**config.mk**
```make
export PLATFORM = asap7
export DESIGN_NAME = elastic_pipe
export DESIGN_NICKNAME = d
export VERILOG_FILES = /design/src/rtl/elastic_pipe.sv
export SDC_FILE = /design/constraint.sdc
export NUM_CORES = 1
export LEC_CHECK = 0
export BUFFER_PORTS_ARGS = -buffer_cell BUFx2_ASAP7_75t_R
export CORE_ASPECT_RATIO = 1.4
export CORE_MARGIN = 2
export CORE_UTILIZATION = 40
export CORNER = WC
export DETAILED_ROUTE_END_ITERATION = 8
export SYNTH_ARGS = -nofsm -noshare
export SYNTH_HDL_FRONTEND = slang
export SYNTH_SLANG_ARGS = --single-unit
```
**constraint.sdc**
```tcl
# times in ps, capacitances in fF
create_clock -name clk -period 630 [get_ports clk]
set_input_delay 126 -clock clk [delete_from_list [all_inputs] [get_ports clk]]
set_output_delay 126 -clock clk [all_outputs]
set_load 2 [all_outputs]
```
**src/rtl/elastic_pipe.sv**
```systemverilog
// Elastic FIFO buffer with valid/ready handshake on both sides.
// Registered head output, explicit pointer wrap, synchronous flush.
module elastic_pipe #(
    parameter int WIDTH = 32,
    parameter int DEPTH = 4,
    localparam int CW = $clog2(DEPTH + 1)
) (
    input  logic             clk,
    input  logic             rst_n,
    input  logic             flush,
    input  logic             in_valid,
    output logic             in_ready,
    input  logic [WIDTH-1:0] in_data,
    output logic             out_valid,
    input  logic             out_ready,
    output logic [WIDTH-1:0] out_data,
    output logic [CW-1:0]    count
);

    localparam int PW = (DEPTH > 1) ? $clog2(DEPTH) : 1;

    logic [WIDTH-1:0] mem [DEPTH];
    logic [PW-1:0]    wr_q, wr_d;
    logic [PW-1:0]    rd_q, rd_d;
    logic [CW-1:0]    cnt_q, cnt_d;
    logic [WIDTH-1:0] dout_q, dout_d;
    logic             push, pop;

    function automatic logic [PW-1:0] inc(input logic [PW-1:0] p);
        return (p == PW'(DEPTH - 1)) ? '0 : p + 1'b1;
    endfunction

    // Ready comes from registered count only; rst_n keeps it low in reset.
    assign in_ready  = rst_n & (cnt_q != CW'(DEPTH)) & ~flush;
    assign out_valid = (cnt_q != '0) & ~flush;
    assign out_data  = dout_q;
    assign count     = cnt_q;

    assign push = in_valid & in_ready;
    assign pop  = out_valid & out_ready;

    always_comb begin
        wr_d   = wr_q;
        rd_d   = rd_q;
        cnt_d  = cnt_q;
        dout_d = dout_q;
        if (flush) begin
            wr_d  = '0;
            rd_d  = '0;
            cnt_d = '0;
        end else begin
            if (push) wr_d = inc(wr_q);
            if (pop)  rd_d = inc(rd_q);
            unique case ({push, pop})
                2'b10:   cnt_d = cnt_q + CW'(1);
                2'b01:   cnt_d = cnt_q - CW'(1);
                default: cnt_d = cnt_q;
            endcase
            // New head is the incoming word when the buffer was empty after pop.
            if (cnt_d != '0) begin
                if (push && cnt_d == CW'(1))
                    dout_d = in_data;
                else
                    dout_d = mem[rd_d];
            end
        end
    end

    always_ff @(posedge clk or negedge rst_n) begin
        if (!rst_n) begin
            wr_q   <= '0;
            rd_q   <= '0;
            cnt_q  <= '0;
            dout_q <= '0;
        end else begin
            wr_q   <= wr_d;
            rd_q   <= rd_d;
            cnt_q  <= cnt_d;
            dout_q <= dout_d;
        end
    end

    always_ff @(posedge clk) begin
        if (push) mem[wr_q] <= in_data;
    end

    a_cnt_max: assert property (@(posedge clk) disable iff (!rst_n)
        cnt_q <= CW'(DEPTH));

    a_no_push_full: assert property (@(posedge clk) disable iff (!rst_n)
        !(push && cnt_q == CW'(DEPTH)));

    a_stable: assert property (@(posedge clk) disable iff (!rst_n)
        (out_valid && !out_ready) |=>
            (flush || (out_valid && $stable(out_data))));

endmodule

```
# ---- Yosys cells after proc, flatten, opt, wreduce, memory -nomap -nowiden
# Memory sizes are Yosys's and may differ from the RTL's.
# Cells that the tools add are included.
dict set report totals {
  register_bits 39
  n_memories 1
  inputBits 37
  output_inout_bits 37
  ramBits 128
}
dict set report classes {
  n_reduce_logical 5
  bitwise 6
  n_eq_ne 6
  addsub 4
  mux 13
}
# name depth word_bits rd rd_ports_with_merged_regs wr line_no
set mem_list {}
lappend mem_list {mem 4 32 1 0 1 22} ;# logic [WIDTH-1:0] mem [DEPTH];
# cell count
set ops {}
lappend ops {{32-bit 2-to-1 mux} 1}
lappend ops {{2-bit 2-to-1 mux} 7}
lappend ops {{2-bit equality test (second input constant)} 3}
lappend ops {{3-bit 2-to-1 mux} 2}
lappend ops {{3-bit one-hot mux with 2 select lines} 1}
lappend ops {{3-bit nonzero test} 2}
lappend ops {{1-bit AND} 5}
lappend ops {{2-bit by 1-bit adder with 2-bit output (second input constant)} 2}
lappend ops {{3-bit by 1-bit adder with 3-bit output (second input constant)} 1}
lappend ops {{3-bit by 1-bit equality test with 1-bit output (second input constant)} 1}
lappend ops {{3-bit != test (second input constant)} 1}
lappend ops {{3-bit by 1-bit subtractor with 3-bit output (second input constant)} 1}
lappend ops {{2-bit by 1-bit equality test with 1-bit output (second input constant)} 1}
lappend ops {{1-bit 2-to-1 mux} 2}
lappend ops {{2-bit AND reduction} 1}
lappend ops {{2-bit nonzero test} 1}
lappend ops {{1-bit logical AND} 1}
lappend ops {{1-bit inverter} 1}

# ---- Longest topological paths before layout
dict set report depth {
  ltp_word 10
  ltp_mapped 9
  ltp_nobuf 5
}

# ---- Least setup slack after synthesis
# Ideal clock, no wire load.
dict set report synth_path {
  path_kind {input-to-reg}
  start {input out_ready}
  end {register dout_q[24], in the netlist out_data[24]}
  setup_time_ps 39.1
  stages 8
  path_buffers 3
  setup_slack_ps 162.0
  arrival_time_ps 428.9
  path_cell_list {BUFx6f INVx2 OR4x1 BUFx3 BUFx3 AO32x1 OA211x2 OAI22x1}
}
dict set report synth_between {
  elab_chain_len 7
}
# element line_no
set synth_rtl {}
lappend synth_rtl {{from (decl)} 15} ;# input logic out_ready,
lappend synth_rtl {{1-bit AND (*)} 40} ;# assign pop = out_valid & out_ready;
lappend synth_rtl {{2-bit by 1-bit equality test with 1-bit output or 2-bit equality test (tied branches)} 54} ;# unique case ({push, pop})
lappend synth_rtl {{3-bit one-hot mux with 2 select lines} 54}
lappend synth_rtl {{3-bit 2-to-1 mux} 47} ;# if (flush) begin
lappend synth_rtl {{3-bit by 1-bit equality test with 1-bit output} 61} ;# if (push && cnt_d == CW'(1))
lappend synth_rtl {{1-bit logical AND} 61}
lappend synth_rtl {{32-bit 2-to-1 mux} 61}
lappend synth_rtl {{to (signal assigned)} 79} ;# dout_q <= dout_d;
lappend synth_rtl {{to (decl)} 26} ;# logic [WIDTH-1:0] dout_q, dout_d;
# Every way passes the cells marked *; elsewhere a longest branch is shown, timed or not. The select of a mux whose other input is x is not followed.
# A chain may end at the register's enable or synchronous reset.

# ---- Worst setup path in the final report
dict set report layout_path {
  start {register cnt_q[0], in the netlist count[0]}
  end {output in_ready}
}
dict set report layout_between {
  elab_chain_len 3
}
# element line_no
set layout_rtl {}
lappend layout_rtl {{from (decl)} 25} ;# logic [CW-1:0] cnt_q, cnt_d;
lappend layout_rtl {{from (signal assigned)} 78} ;# cnt_q <= cnt_d;
lappend layout_rtl {{3-bit != test} 34} ;# assign in_ready = rst_n & (cnt_q != CW'(DEPTH)) & ~flush;
lappend layout_rtl {{1-bit AND (2 in series)} 34}
lappend layout_rtl {{to (decl)} 12} ;# output logic in_ready,
# No other way between the ends.

==> results.cfg <==
[timing]
clock_skew_ps = 11.7
grt_setup_unrepaired = false
fin_tns_setup_ps = 0
slew_headroom_pct = 27.5
fmax_mhz = 1720
finalWorstSetupSlack_ps = 49.9
period_share_pct = 92.1
hold_ws_ps = 50.4
setup_viol = 0
hold_violations = 0
drv_slew = 0
period_needed_ps = 580
tightest_slew_ps = 232

[setup_path]
endpoint_kind = primary output
cp_top_family = buffers and inverters
reg2reg_from = count[1]$_DFF_PN0_
rrSetupSlack_ps = 79
max_stage_delay_ps = 110
cp-start-kind = flip-flop
timing.critical_path.mode_cell = BUFx2
crit_buf_inv = 3
crit_slowest_cell = DFFASRHQNx1
worstPathCellList = BUFx2 > INVx2 > OR3x1 > AND3x1 > BUFx2
crit_fanout = 8
r2r_cells = 5
r2r_end = out_data[9]$_DFFE_PN0P_
critPathKind = flip-flop to primary output
required_ps = 504
cp.arrival_ps = 454

[pwr]
peakVddDrop_uv = 2290
finalPower_mw = 0.893
powerDensity_nw_per_um2 = 6020
power_leakage_nw = 1650

[layout]
fillCellCount = 1678
antenna_cells = 0
drive_gt1_share_pct = 25.2
utilization_pct = 45.1
finalNetCount = 1114
area_delta_synth_final_pct = 10.8

[floorplan]
start_util_pct = 40.7
die_w_um = 19.4
rows = 79
die-height_um = 25.6
coreArea_sq_um = 328
boundaryPins = 74
dieArea_sq_um = 498

[hold_path]
worstHoldStart = in_data[26]
hold_path_class = input pin to flip-flop
hold_depth = 2
worstHoldEndpoint = mem[3][26]$_DFFE_PP_

[clock_network]
cts_sinks = 167
cts_tree = done
cts_max_path_buffers = 2
cts-buffers-inserted = 17
h-tree-depth = 4
insertion_delay_ps = 118
cts.clk_slew.worst_paths_ps = 20
cts_root_buf = BUFx8

[placement]
portBuffers = 73
gp_congestion = 0.566
dpl.hpwl_um = 2080
pre_cts_ws_ps = 79.7

[routing]
vias = 9954
drt-pass1-iter-count = 4
drcViolationCount = 0
routed_wl_um = 3380
drtIter0Drc = 230
vias_per_cell = 7.98
detail_route.wl_per_cell_um = 2.70
ant_nets = 0

[yosys]
synth_most_common_cell = AO21x1
ys_seq_elements = 167
yosysWarnings = 1
synth_area_leaders = DFFHQNx1 28%, DFFASRHQNx1 11%, AO21x1 9.7%
syn_area_per_cell_sq_um = 0.131
synth_flop_cell = DFFHQNx1
yosysUniqueCellTypes = 37
yosys-top-cells-count = 148 x AO21x1, 130 x NOR2x1, 128 x DFFHQNx1
async_flop_share_pct = 23.4
synth_top_area_share_pct = 27.9
syn_area_sq_um = 134
synthCells = 1018
yosysTopAreaCell = DFFHQNx1
synth_seq_area_share_pct = 39.0

[job]
cap_violations = 0

[grt]
grt_overflow = 0
grt_pass1_wl_um = 5070
grt_max_degree = 63
grt_use_total_pct = 8.05
grt_pass1_vias = 8810

[run_status]
status = finished clean
state kept, by name, indices dropped and copies added, names as in the netlist:
| name | count |
|---|---|
| mem | 128 |
| out_data | 32 |
| count | 3 |
| rd_q | 2 |
| wr_q | 2 |
cells by family after synthesis:
kind of cell / share of synthesized area, %
compound gates: 25.4
xor+xnor: 0.360
flops: 39.0
buf+inv: 9.46
simple gates: 25.8
other cells: 0.0327
worst max-delay path by stage:
stage / startpoint / to / slack, ps / depth (start not counted)
CTS: count[2]$_DFF_PN0_ / in_ready / 11 / 4
global placement: out_ready / out_data[25]$_DFFE_PN0P_ / 81 / 7
floorplan: out_ready / out_data[24]$_DFFE_PN0P_ / 162 / 8
finish: count[0]$_DFF_PN0_ / in_ready / 50 / 5
detailed placement: out_ready / out_data[23]$_DFFE_PN0P_ / 80 / 7
global route: count[0]$_DFF_PN0_ / in_ready / 31 / 5
what timing repair did:
action,in CTS,in global routing
hold buffers,0,0
resized for setup,2,0
setup buffers,0,2
endpoints found under the setup margin,1,1
metal layers:
metal,wire length (um),track usage [%],vias up
M5,72,1.94,0
M2,1260,17.2,5599
M4,291,2.38,69
M6,0,0,0
M1,-,-,3762
M3,1750,17.3,524
M7,0,0,-
cells in the final DEF, fill, tap and decap left out, types with 34 or more instances in the layout:
master	count
AND2x2	54
AND5x1	40
AO21x1	147
BUFx2	97
DFFASRHQNx1	39
DFFHQNx1	128
INVx1	68
NOR2x1	130
OR3x1	34
OR4x1	34
TIEHIx1	39
stage by stage:
stage               cell area [sq um]  cells
global placement                  139   1214
finish                            148   1248
CTS                               148   1246
floorplan                         135   1056
global route                      148   1248
detailed placement                139   1214
power breakdown:
| part | total (mW) | internal, mW | switching [mW] |
|---|---|---|---|
| clock network | 0.331 | 0.224 | 0.107 |
| registers | 0.356 | 0.321 | 0.0337 |
| logic | 0.206 | 0.114 | 0.0910 |
area by class of cell:
| cell class | instances | area (sq um) | share of cell area, % |
|---|---|---|---|
| clock inverters | 4 | 0.365 | 0.246 |
| well taps | 158 | 4.61 | 3.11 |
| flip-flops and latches | 167 | 52.1 | 35.2 |
| repair buffers | 113 | 8.85 | 5.97 |
| clock buffers | 28 | 8.28 | 5.59 |
| inverters | 74 | 3.35 | 2.26 |
| tie cells | 39 | 1.71 | 1.15 |
| multi-input cells | 665 | 68.9 | 46.5 |
Power figures use the tool's default switching activity.
